[src/rtl/gbe_rx_drain_master.sv]
// Wishbone master that drains packets from the GbE RX buffer onto a valid/ready stream.
// Polls the sizes register, reads each word, presents it, then releases the buffer.
module gbe_rx_drain_master #(
    parameter logic [31:0] BASE_ADDR     = 32'h0000_0000,
    parameter logic [15:0] POLL_INTERVAL = 16'd256,
    parameter logic [15:0] ACK_TIMEOUT   = 16'd1024,
    parameter logic [12:0] MAX_BYTES     = 13'd2048
) (
    input  logic        wb_clk_i,
    input  logic        wb_rst_i,
    output logic        wb_cyc_o,
    output logic        wb_stb_o,
    output logic        wb_we_o,
    output logic [31:0] wb_adr_o,
    output logic [31:0] wb_dat_o,
    output logic [3:0]  wb_sel_o,
    input  logic [31:0] wb_dat_i,
    input  logic        wb_ack_i,
    input  logic        wb_err_i,
    input  logic        enable,
    output logic [31:0] rx_data,
    output logic [3:0]  rx_keep,
    output logic        rx_valid,
    output logic        rx_last,
    input  logic        rx_ready,
    output logic [15:0] pkt_count,
    output logic        bus_error,
    output logic        oversize
);

    typedef enum logic [2:0] {
        S_IDLE,
        S_POLL,
        S_READ,
        S_OUT,
        S_CLEAR
    } state_t;

    state_t      r_state, w_state;
    logic [15:0] r_poll_cnt, w_poll_cnt;
    logic [15:0] r_to_cnt, w_to_cnt;
    logic        r_cyc, w_cyc;
    logic        r_we, w_we;
    logic [31:0] r_adr, w_adr;
    logic [31:0] r_dat, w_dat;
    logic [3:0]  r_sel, w_sel;
    logic [12:0] r_bytes, w_bytes;
    logic [13:0] r_words, w_words;
    logic [13:0] r_idx, w_idx;
    logic [31:0] r_rx_data, w_rx_data;
    logic [3:0]  r_rx_keep, w_rx_keep;
    logic        r_rx_valid, w_rx_valid;
    logic        r_rx_last, w_rx_last;
    logic [15:0] r_pkt_count, w_pkt_count;
    logic        r_bus_error, w_bus_error;
    logic        r_oversize, w_oversize;

    logic [12:0] w_size_raw;
    logic        w_over;
    logic [12:0] w_size_eff;
    logic [13:0] w_words_calc;
    logic        w_fail;
    logic        w_is_last;
    logic [3:0]  w_last_keep;
    logic [31:0] w_sizes_adr;
    logic [31:0] w_word_adr;

    assign w_size_raw   = wb_dat_i[12:0];
    assign w_over       = (w_size_raw > MAX_BYTES);
    assign w_size_eff   = w_over ? MAX_BYTES : w_size_raw;
    assign w_words_calc = ({1'b0, w_size_eff} + 14'd3) >> 2;
    assign w_sizes_adr  = BASE_ADDR + 32'h0000_0018;
    assign w_word_adr   = BASE_ADDR + 32'h0000_2000 + {16'd0, r_idx, 2'b00};
    assign w_is_last    = (r_idx == (r_words - 14'd1));

    // A timeout fires on the last cycle of the allowed window if no ack has arrived.
    assign w_fail = r_cyc & (wb_err_i | (~wb_ack_i & (r_to_cnt == (ACK_TIMEOUT - 16'd1))));

    always_comb begin
        unique case (r_bytes[1:0])
            2'd1:    w_last_keep = 4'b1000;
            2'd2:    w_last_keep = 4'b1100;
            2'd3:    w_last_keep = 4'b1110;
            default: w_last_keep = 4'b1111;
        endcase
    end

    always_comb begin
        w_state     = r_state;
        w_poll_cnt  = r_poll_cnt;
        w_to_cnt    = r_cyc ? (r_to_cnt + 16'd1) : 16'd0;
        w_cyc       = r_cyc;
        w_we        = r_we;
        w_adr       = r_adr;
        w_dat       = r_dat;
        w_sel       = r_sel;
        w_bytes     = r_bytes;
        w_words     = r_words;
        w_idx       = r_idx;
        w_rx_data   = r_rx_data;
        w_rx_keep   = r_rx_keep;
        w_rx_valid  = r_rx_valid;
        w_rx_last   = r_rx_last;
        w_pkt_count = r_pkt_count;
        w_bus_error = r_bus_error;
        w_oversize  = r_oversize;

        if (w_fail) begin
            w_cyc       = 1'b0;
            w_we        = 1'b0;
            w_bus_error = 1'b1;
            w_poll_cnt  = POLL_INTERVAL;
            w_state     = S_IDLE;
        end else begin
            case (r_state)
                S_IDLE: begin
                    if (enable) begin
                        if (r_poll_cnt == 16'd0) begin
                            w_state = S_POLL;
                        end else begin
                            w_poll_cnt = r_poll_cnt - 16'd1;
                        end
                    end
                end
                S_POLL: begin
                    if (!r_cyc) begin
                        w_cyc = 1'b1;
                        w_we  = 1'b0;
                        w_adr = w_sizes_adr;
                        w_dat = 32'd0;
                        w_sel = 4'hF;
                    end else if (wb_ack_i) begin
                        w_cyc = 1'b0;
                        if (w_size_raw == 13'd0) begin
                            w_poll_cnt = POLL_INTERVAL;
                            w_state    = S_IDLE;
                        end else begin
                            w_bytes = w_size_eff;
                            w_words = w_words_calc;
                            w_idx   = 14'd0;
                            if (w_over) begin
                                w_oversize = 1'b1;
                            end
                            w_state = S_READ;
                        end
                    end
                end
                S_READ: begin
                    if (!r_cyc) begin
                        w_cyc = 1'b1;
                        w_we  = 1'b0;
                        w_adr = w_word_adr;
                        w_dat = 32'd0;
                        w_sel = 4'hF;
                    end else if (wb_ack_i) begin
                        w_cyc      = 1'b0;
                        w_rx_data  = wb_dat_i;
                        w_rx_valid = 1'b1;
                        w_rx_last  = w_is_last;
                        w_rx_keep  = w_is_last ? w_last_keep : 4'hF;
                        w_state    = S_OUT;
                    end
                end
                S_OUT: begin
                    if (rx_ready) begin
                        w_rx_valid = 1'b0;
                        w_rx_last  = 1'b0;
                        if ((r_idx + 14'd1) == r_words) begin
                            w_state = S_CLEAR;
                        end else begin
                            w_idx   = r_idx + 14'd1;
                            w_state = S_READ;
                        end
                    end
                end
                S_CLEAR: begin
                    if (!r_cyc) begin
                        w_cyc = 1'b1;
                        w_we  = 1'b1;
                        w_adr = w_sizes_adr;
                        w_dat = 32'd0;
                        w_sel = 4'b0001;
                    end else if (wb_ack_i) begin
                        w_cyc       = 1'b0;
                        w_we        = 1'b0;
                        w_pkt_count = r_pkt_count + 16'd1;
                        w_poll_cnt  = POLL_INTERVAL;
                        w_state     = S_IDLE;
                    end
                end
                default: begin
                    w_state = S_IDLE;
                end
            endcase
        end
    end

    always_ff @(posedge wb_clk_i) begin
        if (wb_rst_i) begin
            r_state     <= S_IDLE;
            r_poll_cnt  <= POLL_INTERVAL;
            r_to_cnt    <= 16'd0;
            r_cyc       <= 1'b0;
            r_we        <= 1'b0;
            r_adr       <= 32'd0;
            r_dat       <= 32'd0;
            r_sel       <= 4'd0;
            r_bytes     <= 13'd0;
            r_words     <= 14'd0;
            r_idx       <= 14'd0;
            r_rx_data   <= 32'd0;
            r_rx_keep   <= 4'd0;
            r_rx_valid  <= 1'b0;
            r_rx_last   <= 1'b0;
            r_pkt_count <= 16'd0;
            r_bus_error <= 1'b0;
            r_oversize  <= 1'b0;
        end else begin
            r_state     <= w_state;
            r_poll_cnt  <= w_poll_cnt;
            r_to_cnt    <= w_to_cnt;
            r_cyc       <= w_cyc;
            r_we        <= w_we;
            r_adr       <= w_adr;
            r_dat       <= w_dat;
            r_sel       <= w_sel;
            r_bytes     <= w_bytes;
            r_words     <= w_words;
            r_idx       <= w_idx;
            r_rx_data   <= w_rx_data;
            r_rx_keep   <= w_rx_keep;
            r_rx_valid  <= w_rx_valid;
            r_rx_last   <= w_rx_last;
            r_pkt_count <= w_pkt_count;
            r_bus_error <= w_bus_error;
            r_oversize  <= w_oversize;
        end
    end

    assign wb_cyc_o  = r_cyc;
    assign wb_stb_o  = r_cyc;
    assign wb_we_o   = r_we;
    assign wb_adr_o  = r_adr;
    assign wb_dat_o  = r_dat;
    assign wb_sel_o  = r_sel;
    assign rx_data   = r_rx_data;
    assign rx_keep   = r_rx_keep;
    assign rx_valid  = r_rx_valid;
    assign rx_last   = r_rx_last;
    assign pkt_count = r_pkt_count;
    assign bus_error = r_bus_error;
    assign oversize  = r_oversize;

endmodule
[config.mk]
export PLATFORM = ihp-sg13g2
export DESIGN_NAME = gbe_rx_drain_master
export DESIGN_NICKNAME = d
export VERILOG_FILES = /design/src/rtl/gbe_rx_drain_master.sv
export SDC_FILE = /design/constraint.sdc
export NUM_CORES = 1
export LEC_CHECK = 0
export CAP_MARGIN = 20
export CORE_MARGIN = 24
export CORE_UTILIZATION = 55
export DETAILED_ROUTE_END_ITERATION = 8
export DONT_BUFFER_PORTS = 1
export PLACE_DENSITY = 0.73
export SLEW_MARGIN = 20
export SYNTH_ARGS = -nofsm -noshare
export SYNTH_HDL_FRONTEND = slang
export SYNTH_SLANG_ARGS = --single-unit
[constraint.sdc]
create_clock -name wb_clk_i -period 3.1 [get_ports wb_clk_i]
set_input_delay 0.31 -clock wb_clk_i [delete_from_list [all_inputs] [get_ports wb_clk_i]]
set_output_delay 0.31 -clock wb_clk_i [all_outputs]
set_load 0.03 [all_outputs]
==> metrics.txt, run 1 <==
Switching Fraction=16.7%; # setup viols final=0; CTS H-Tree Depth=5; failing checks=max-fanout violations; Synth top cells by count=dfrbpq_1 (136), nand2_1 (109), buf_1 (96); maximum capacitance violations=0; Logic pwr share=3.7%; worst skew pair latency=370 ps; CP Class=reg2reg; CP peak stage delay=380 ps; final number of hold-violating endpoints=0; global placer's final weighted congestion=0.621; CTS tree=built; final net count=1051; Setup crit start=r_idx[0]; Int Power=between 3 and 4 mW; vias in the first global route=5783; main area contributors after synthesis=dfrbpq_1 (51%), nand2_1 (6.0%), a21oi_1 (5.3%), buf_1 (5.3%), nor2_1 (5.2%); ys flop type=dfrbpq_1; Worst Hold Class=in2reg; Setup Fix Bufs, Post-CTS=0; top sig layer=Metal5; CTS Buf Count=49; Clk pwr share=45.6%; IO Port Bufs=0; PostCTS Resize Cnt=0; multi-input logic area=5430 um2; Metal4 WL=around 440 um; PwrDens=~310 nW/um2; total number of vias=5727; clock sink total=136; Pre-antenna DRT Iters=4; Area Growth Syn to Fin=17.3%; element type at the critical path start=flip-flop; setup TNS=0 ps; Worst-path clk slew=30 ps; die area=41100 um2; Mapped Cells=854; CP required=~3300 ps; Crit. End Element=flip-flop; drt initial violations=285; starting density of the core=56.3%; layout cell share with drive strength beyond 1=5.20%; DR WL/cell=between 20 and 30 um; ANT nets after route=0; crit-path leading delay family=simple AND/OR/NAND/NOR gates; Root Driver=buf_8; Diodes inserted=0; global route overflow=0; Metal2 Routed Length=13000 um; fin crit period=2380 ps; Slowest cell on crit path=nand4_1; first-pass GRT wire length=between 30000 and 40000 um; Unique masters post-synth=33; sequential share of power=50.8%; fin crit share=76.8%; maximum operating frequency=0.420 GHz; Vias per Instance=around 5.6; synthesized area=around 13000 um2; worst vdd ir=3.51 mV; synthesis-stage register bit count=136; hold path start=wb_rst_i; crit-path max FO=8; register area share after synthesis=50.7%; Slew HR=69.1%; Tot GR Track Use=8.28%; Synth top area share=around half; die height=203 um; CP cell instances=buf_1, nand3_1, nor4_1, xnor2_1, nor4_1, nand4_1, o21ai_1, nand2_1, o21ai_1; sw power=roughly 0.8 mW; Metal3 Wirelength=12100 um; DP Worst Slack=759 ps; skew final=6.31 ps; clock buffer depth=3; final worst slack=719 ps; Ys Warns=1; RR Startpoint=r_idx[0]; DP HPWL=19400 um; Final Max Tran Viols=0; initial antenna violation count=0; hold bufs inserted after CTS=0; critical path arrival=around 2600 ps; Die X=203 um; leading area contributor after synthesis=dfrbpq_1; largest net degree at the start of global routing=87; residual DRC count=0; Slew @ Worst Pin=774 ps; RSZ-0062 raised after global routing=no; # IOs=165; status=finished, violations left; final wirelength=25600 um; leakage=570 nW; pins over their fanout limit=1; tap cell count=0; Rows=40; Avg Inst Size Synth=between 15 and 20 um2; FF/Latch Area=6660 um2; Core ar.=23400 um2; count leader, synth=dfrbpq_1; fill cell count=1183; Buffers & Inverters on Critical Path=1
## worst register-to-register path: stages (launching register included)
cell and delay (ps):
dfrbpq_1 200, buf_1 150, nand3_1 290, nor4_1 320, xnor2_1 140, nor4_1 220
nand4_1 380, o21ai_1 170, nand2_1 250, o21ai_1 130
## metrics by stage
step	cells	utilization [%]	cell area [um2]	hold slack (ps)	total power [mW]
floorplan	1037	-	14500	258	2.62
global placement	962	59.4	13900	270	2.62
detailed placement	962	59.4	13900	273	2.62
CTS	1019	66.0	15400	30.6	4.80
global route	1019	66.0	15400	1.21	4.93
finish	1019	66.0	15400	8.10	4.80
## metal layers
metal / vias to the layer above / global-route usage [%]
Metal1: 3060 / -
Metal2: 2582 / 19.9
Metal3: 80 / 13.8
Metal4: 5 / 0
Metal5: - / 0
## cells by family after synthesis
kind of cell	count (synthesis)	synth area share, %
other	2	0.110
AO/OA/AOI/OAI	155	11.3
multiplexers	8	1.10
XOR/XNOR	49	5.41
buffers and inverters	144	7.96
AND/OR/NAND/NOR	360	23.5
flip-flops	136	50.7
## cell type report
cell class / count / share of cell area [%]
clock buffers: 49 / 9.75
flip-flops and latches: 136 / 43.2
inverters: 33 / 1.16
multi-input cells: 572 / 35.2
tie cells: 185 / 8.70
repair buffers: 36 / 1.71
clock inverters: 8 / 0.282
## power groups by stage
stage	Sequential (mW)	Combinational, mW	Clock (mW)
final	2.44	0.175	2.19
after global routing	2.44	0.197	2.29
after CTS	2.44	0.167	2.20
after detailed placement	2.45	0.166	0
after global placement	2.45	0.164	0
after floorplan	2.45	0.171	0
## sequential cells by signal, summed over array words and instances (netlist names), 2 cells and up
register and count:
pkt_count 16, r_bytes 2, r_idx 14, r_poll_cnt 16, r_state 3, r_to_cnt 16
r_words 10, rx_data 32, rx_keep 4, wb_adr_o 15, wb_sel_o 2
## cells in the final DEF (no fill, tap or decap), drive strengths merged
cell    netlist  layout
xnor2        31      31
and4         10      10
nand2b        9       9
xor2         18      18
a21oi        78      78
nand3b        4       4
nand4        12      12
a22oi        18      18
a21o          8       8
nor4         18      18
dfrbpq      136     136
or4           1       1
inv          33      41
and3          7       7
nand3        28      28
and2         12      12
nor3         29      29
or3           5       5
a221oi        2       2
tiehi         1     136
or2          10      10
nand2       109     109
o21ai        49      49
buf         111      85
nor2         95      95
mux2          8       8
nor2b        11      11
tielo         1      49
## worst paths after layout
path                          to  slack, ps  cells past startpoint
setup / recovery        r_idx[7]        720                      9
setup reg to reg        r_idx[7]        720                      9
hold reg to reg   r_poll_cnt[15]        280                      2
hold / removal      wb_adr_o[15]          8                      1
(Power assumes the default switching activity.)
==> inputs of run 2 (changes only) <==
Clock period 3.1 ns to 2.4 ns, I/O delays scaled along.
==> run 2 against run 1 <==
Compared with the run above:
- the run still ends with max-fanout violations unresolved
- final area up 6.1%
- clock power up 28%
- sequential cell count unchanged
- first-iteration DRC count up 5.6%
- clock-buffer cell count unchanged
- hold slack better by 34 ps
- sequential power up 29%
- critical path type unchanged
- largest power group unchanged
==> metrics.txt, run 2 (same netlist as run 1, synthesis figures left out) <==
status=finished, violations left (unchanged); failing checks=max-fanout violations (unchanged); post-route cell area=16400 um2 (was 15400 um2); clock buffer depth=3 (unchanged); final number of hold-violating endpoints=0 (unchanged); placed cell area=13900 um2 (about the same); total number of vias=6162 (was 5727); ANT nets after route=0 (unchanged); global route overflow=0 (unchanged); multi-input logic area=5430 um2 (unchanged); cell depth of the worst hold path=3 (was 1); DR WL/cell=25.9 um (was 25.1 um); worst vdd ir=11.7 mV (was 3.51 mV); starting density of the core=56.3% (unchanged); die height=203 um (unchanged); drt initial violations=301 (was 285); PwrDens=381 nW/um2 (was 311 nW/um2); worst skew pair latency=370 ps (about the same); Tot GR Track Use=8.96% (was 8.28%); final wirelength=28100 um (was 25600 um); Final Max Tran Viols=0 (unchanged); hold path start=wb_ack_i (was wb_rst_i); Area Growth Syn to Fin=24.4% (was 17.3%); hold_ws=41.7 ps (was 8.10 ps); Worst Hold Class=in2reg (unchanged); largest net degree at the start of global routing=36 (was 87); CTS tree=built (unchanged); Rows=40 (unchanged); CP required=2650 ps (was 3330 ps); FF-to-FF path depth=11 (was 9); hold endpoint=wb_we_o (was wb_adr_o[15]); final net count=1119 (was 1051); RSZ-0062 raised after global routing=no (unchanged); FF/Latch Area=6660 um2 (unchanged); worst reg-to-reg setup slack=270 ps (was 720 ps); maximum operating frequency=0.470 GHz (was 0.420 GHz); Non-Filler Instances=1087 (was 1019); fill cell count=1066 (was 1183); tap cell count=0 (unchanged); residual DRC count=0 (unchanged); PnR Total Power=6.23 mW (was 4.80 mW); most frequent cells in the layout=dfrbpq_1 (136), tiehi (136), nand2_1 (109) (unchanged); maximum capacitance violations=0 (unchanged); CTS Buf Count=49 (unchanged); Worst-path clk slew=30 ps (about the same); die area=41100 um2 (unchanged); Pre-antenna DRT Iters=4 (unchanged); sw power=1.04 mW (was 0.800 mW); # setup viols final=0 (unchanged); CTS H-Tree Depth=5 (unchanged); Root Driver=buf_8 (unchanged); setup TNS=0 ps (unchanged); # IOs=165 (unchanged); vias in the first global route=6221 (was 5783); Placed Cells=970 (was 962); layout cell share with drive strength beyond 1=5.06% (was 5.20%); Slew HR=72.8% (was 69.1%); leakage=541 nW (was 570 nW); Switching Fraction=16.6% (was 16.7%); element type at the critical path start=flip-flop (unchanged); fin crit share=88.7% (was 76.8%); Core ar.=23400 um2 (unchanged); IO Port Bufs=0 (unchanged); critical path arrival=2380 ps (was 2610 ps); Logic pwr share=4.5% (was 3.7%); sequential share of power=50.5% (was 50.8%); Die X=203 um (unchanged); CP Class=reg2reg (unchanged); Clk pwr share=45.0% (was 45.6%); global placer's final weighted congestion=0.622 (was 0.621); Diodes inserted=0 (unchanged); pins over their fanout limit=1 (unchanged); Crit. End Element=flip-flop (unchanged); Int Power=5.19 mW (was 4.00 mW); Slew @ Worst Pin=683 ps (was 774 ps); max reg flops=32 (unchanged); clock sink total=136 (unchanged); first-pass GRT wire length=42700 um (was 39500 um); fin crit period=2130 ps (was 2380 ps); RR Startpoint=r_idx[1] (was r_idx[0]); crit-path max FO=6 (was 8); Vias per Instance=5.67 (was 5.62); skew final=7.10 ps (was 6.31 ps); DP HPWL=19500 um (was 19400 um); initial antenna violation count=0 (unchanged); RR Endpoint=r_idx[4] (was r_idx[7])
==> run 2: changes by cell type in the layout (fill, tap and decap cells not counted), sizes merged <==
| cell | change |
|---|---|
| buf | +19 |
| dlygate4sd3 | +49 |
==> run 2: layout make-up <==
type,count,area share [%]
clock buffers,49,9.19
clock inverters,8,0.266
inverters,33,1.10
multi-input cells,572,33.2
flip-flops and latches,136,40.7
tie cells,185,8.20
repair buffers,104,7.36
==> run 2: routing by layer <==
layer / vias up / GRT usage, % / wire length [um]
Metal1: 3201 / - / -
Metal2: 2821 / 21.5 / 14000
Metal3: 140 / 15.0 / 13300
Metal4: 0 / 0 / 822
Metal5: - / 0 / 0
==> run 2: how the worst max path moves through the flow <==
stage	startpoint	to	slack [ps]	cells after the start
3_3_place_gp	r_poll_cnt[0]	r_poll_cnt[2]	410	9
5_1_grt	r_poll_cnt[0]	r_poll_cnt[2]	20	9
4_1_cts	r_poll_cnt[0]	r_poll_cnt[13]	290	9
3_5_place_dp	r_poll_cnt[0]	r_poll_cnt[11]	330	9
6_report	r_idx[1]	r_idx[4]	270	11
2_1_floorplan	wb_ack_i	pkt_count[15]	510	11
==> run 2: critical path, cell delays in order, from the launching register on <==
cell and delay, ps:
dfrbpq_1 230, buf_1 130, nand3_1 120, nor4_1 310, xnor2_1 140, nor4_1 240
nand4_1 210, buf_1 170, buf_1 150, nand3_1 90, a21o_1 110, a21o_1 100
==> run 2: what timing repair did <==
action / in CTS / in global routing
resized for setup: 0 / 0
setup buffers: 0 / 0
hold buffers: 49 / 0
hold endpoints to repair: 64 / 0
==> run 2: power groups by stage <==
stage | registers (mW) | logic (mW) | clock network, mW
after floorplan | 3.16 | 0.220 | 0
after global placement | 3.17 | 0.214 | 0
after detailed placement | 3.17 | 0.217 | 0
after CTS | 3.15 | 0.264 | 2.83
after global routing | 3.15 | 0.315 | 2.95
final | 3.15 | 0.282 | 2.80
==> run 2: metrics by stage <==
stage,setup slack (ps),utilization (%)
3_5_place_dp,327,59.7
2_1_floorplan,510,-
6_report,272,70.0
3_3_place_gp,410,59.7
4_1_cts,292,69.7
5_1_grt,24.4,70.0
==> inputs of run 3 (changes only) <==
Settings changed: CORE_ASPECT_RATIO set to 1.5.
==> run 3 against run 2 <==
Compared with the run above:
- the run still ends with max-fanout violations unresolved
- non-clock buffer count fell by 8
- final area fell by 0.99%
- combinational power rose by 2%
- maximum frequency rose by 1.2%
==> metrics.txt, run 3 (same netlist as run 1, synthesis figures left out) <==
vias in the first global route=5994 (was 6221); worst vdd ir=7.69 mV (was 11.7 mV); Slew HR=71.1% (was 72.8%); fin crit share=87.6% (was 88.7%); Pre-antenna DRT Iters=4 (unchanged); element type at the critical path start=flip-flop (unchanged); total number of vias=6089 (was 6162); die area=41400 um2 (was 41100 um2); leakage=538 nW (was 541 nW); Buffers & Inverters on Critical Path=0 (was 3); maximum capacitance violations=0 (unchanged); Clk pwr share=45.0% (about the same); CP peak stage delay=300 ps (was 310 ps); global placer's final weighted congestion=0.585 (was 0.622); Die X=174 um (was 203 um); maximum operating frequency=0.476 GHz (was 0.470 GHz); max reg flops=32 (unchanged); status=finished, violations left (unchanged); Rows=49 (was 40); CTS tree=built (unchanged); DR WL/cell=26.3 um (was 25.9 um); initial antenna violation count=0 (unchanged); Slew @ Worst Pin=725 ps (was 683 ps); final net count=1111 (was 1119); Vias per Instance=5.64 (was 5.67); drt initial violations=424 (was 301); largest net degree at the start of global routing=46 (was 36); starting density of the core=56.3% (about the same); crit-path max FO=8 (was 6); pins over their fanout limit=1 (unchanged); Crit. End Element=flip-flop (unchanged); Diodes inserted=0 (unchanged); hold bufs inserted after CTS=38 (was 49); global route overflow=0 (unchanged); CP required=2630 ps (was 2650 ps); Area Growth Syn to Fin=23.2% (was 24.4%); ANT nets after route=0 (unchanged); Core ar.=23400 um2 (about the same); first-pass GRT wire length=42400 um (was 42700 um); hold_ws=39.4 ps (was 41.7 ps); CP Class=reg2reg (unchanged); # IOs=165 (unchanged); sw power=1.04 mW (about the same); CTS H-Tree Depth=5 (unchanged); DP HPWL=20200 um (was 19500 um); Tot GR Track Use=9.03% (was 8.96%); Slowest cell on crit path=nor4_1 (unchanged); PostCTS Resize Cnt=0 (unchanged); critical path arrival=2330 ps (was 2380 ps); worst skew pair latency=370 ps (about the same); residual DRC count=0 (unchanged); PwrDens=385 nW/um2 (was 381 nW/um2); CTS Buf Count=49 (unchanged); tap cell count=0 (unchanged); Final Max Tran Viols=0 (unchanged); final worst slack=297 ps (was 272 ps); failing checks=max-fanout violations (unchanged); skew final=10.8 ps (was 7.10 ps); # setup viols final=0 (unchanged); setup TNS=0 ps (unchanged); clock buffer depth=3 (unchanged); Worst Hold Class=in2reg (unchanged); die height=237 um (was 203 um); Worst-path clk slew=30 ps (about the same); Root Driver=buf_8 (unchanged); sequential share of power=50.4% (was 50.5%); CP cell instances=nand3_1, nor4_1, xnor2_1, nor4_1, nand4_1, o21ai_1, nand2_1, o21ai_1 (was buf_1, nand3_1, nor4_1, xnor2_1, nor4_1, nand4_1, buf_1, buf_1, nand3_1, a21o_1, a21o_1); IO Port Bufs=0 (unchanged); Logic pwr share=4.6% (was 4.5%); clock sink total=136 (unchanged); RSZ-0062 raised after global routing=no (unchanged); final number of hold-violating endpoints=0 (unchanged); fill cell count=1120 (was 1066); most frequent cells in the layout=dfrbpq_1 (136), tiehi (136), nand2_1 (109) (unchanged); final wirelength=28400 um (was 28100 um); crit-path leading delay family=simple AND/OR/NAND/NOR gates (unchanged); Int Power=5.20 mW (was 5.19 mW); DP Worst Slack=367 ps (was 327 ps); Switching Fraction=16.7% (was 16.6%); layout cell share with drive strength beyond 1=4.91% (was 5.06%); Setup Fix Bufs, Post-CTS=0 (unchanged); fin crit period=2100 ps (was 2130 ps)
-- run 3: changes by cell type in the layout (fill, tap and decap cells not counted) --
cell,change
buf_1,+5
buf_2,-2
dlygate4sd3_1,-11
-- run 3: layout make-up --
cell class                 instances  area [um2]  area share (%)
tie                              185        1340            8.28
inverter                          33         180            1.11
multi-input combinational        572        5430            33.5
clock inverter                     8        43.5           0.269
sequential                       136        6660            41.1
clock buffer                      49        1500            9.28
timing repair buffer              96        1040            6.44
-- run 3: final timing paths --
| kind | from | end | cells after the start | slack [ps] |
|---|---|---|---|---|
| setup / recovery | r_idx[2] | r_idx[9] | 8 | 300 |
| hold reg to reg | r_poll_cnt[15] | r_poll_cnt[15] | 2 | 280 |
| hold / removal | wb_rst_i | r_idx[11] | 2 | 40 |
| setup reg to reg | r_idx[2] | r_idx[9] | 8 | 300 |
-- run 3: power groups by stage --
stage               combinational, mW  sequential (mW)  clock (mW)
global route                    0.317             3.15        2.96
floorplan                       0.220             3.16           0
detailed placement              0.216             3.17           0
global placement                0.214             3.17           0
CTS                             0.269             3.15        2.84
finish                          0.287             3.14        2.81
-- run 3: routing by layer --
layer	global-route usage, %	vias to the layer above	routed length [um]
Metal5	0	-	0
Metal4	0.438	0	1150
Metal3	14.0	162	12400
Metal2	22.9	2741	14900
Metal1	-	3186	-
-- run 3: stage by stage --
| step | cell area (um2) | util (%) | total power [mW] | instances |
|---|---|---|---|---|
| after floorplan | 14500 | - | 3.38 | 1037 |
| after global placement | 14000 | 59.7 | 3.38 | 973 |
| after detailed placement | 14000 | 59.7 | 3.39 | 973 |
| after CTS | 16100 | 69.0 | 6.25 | 1068 |
| after global routing | 16200 | 69.3 | 6.42 | 1079 |
| final | 16200 | 69.3 | 6.24 | 1079 |
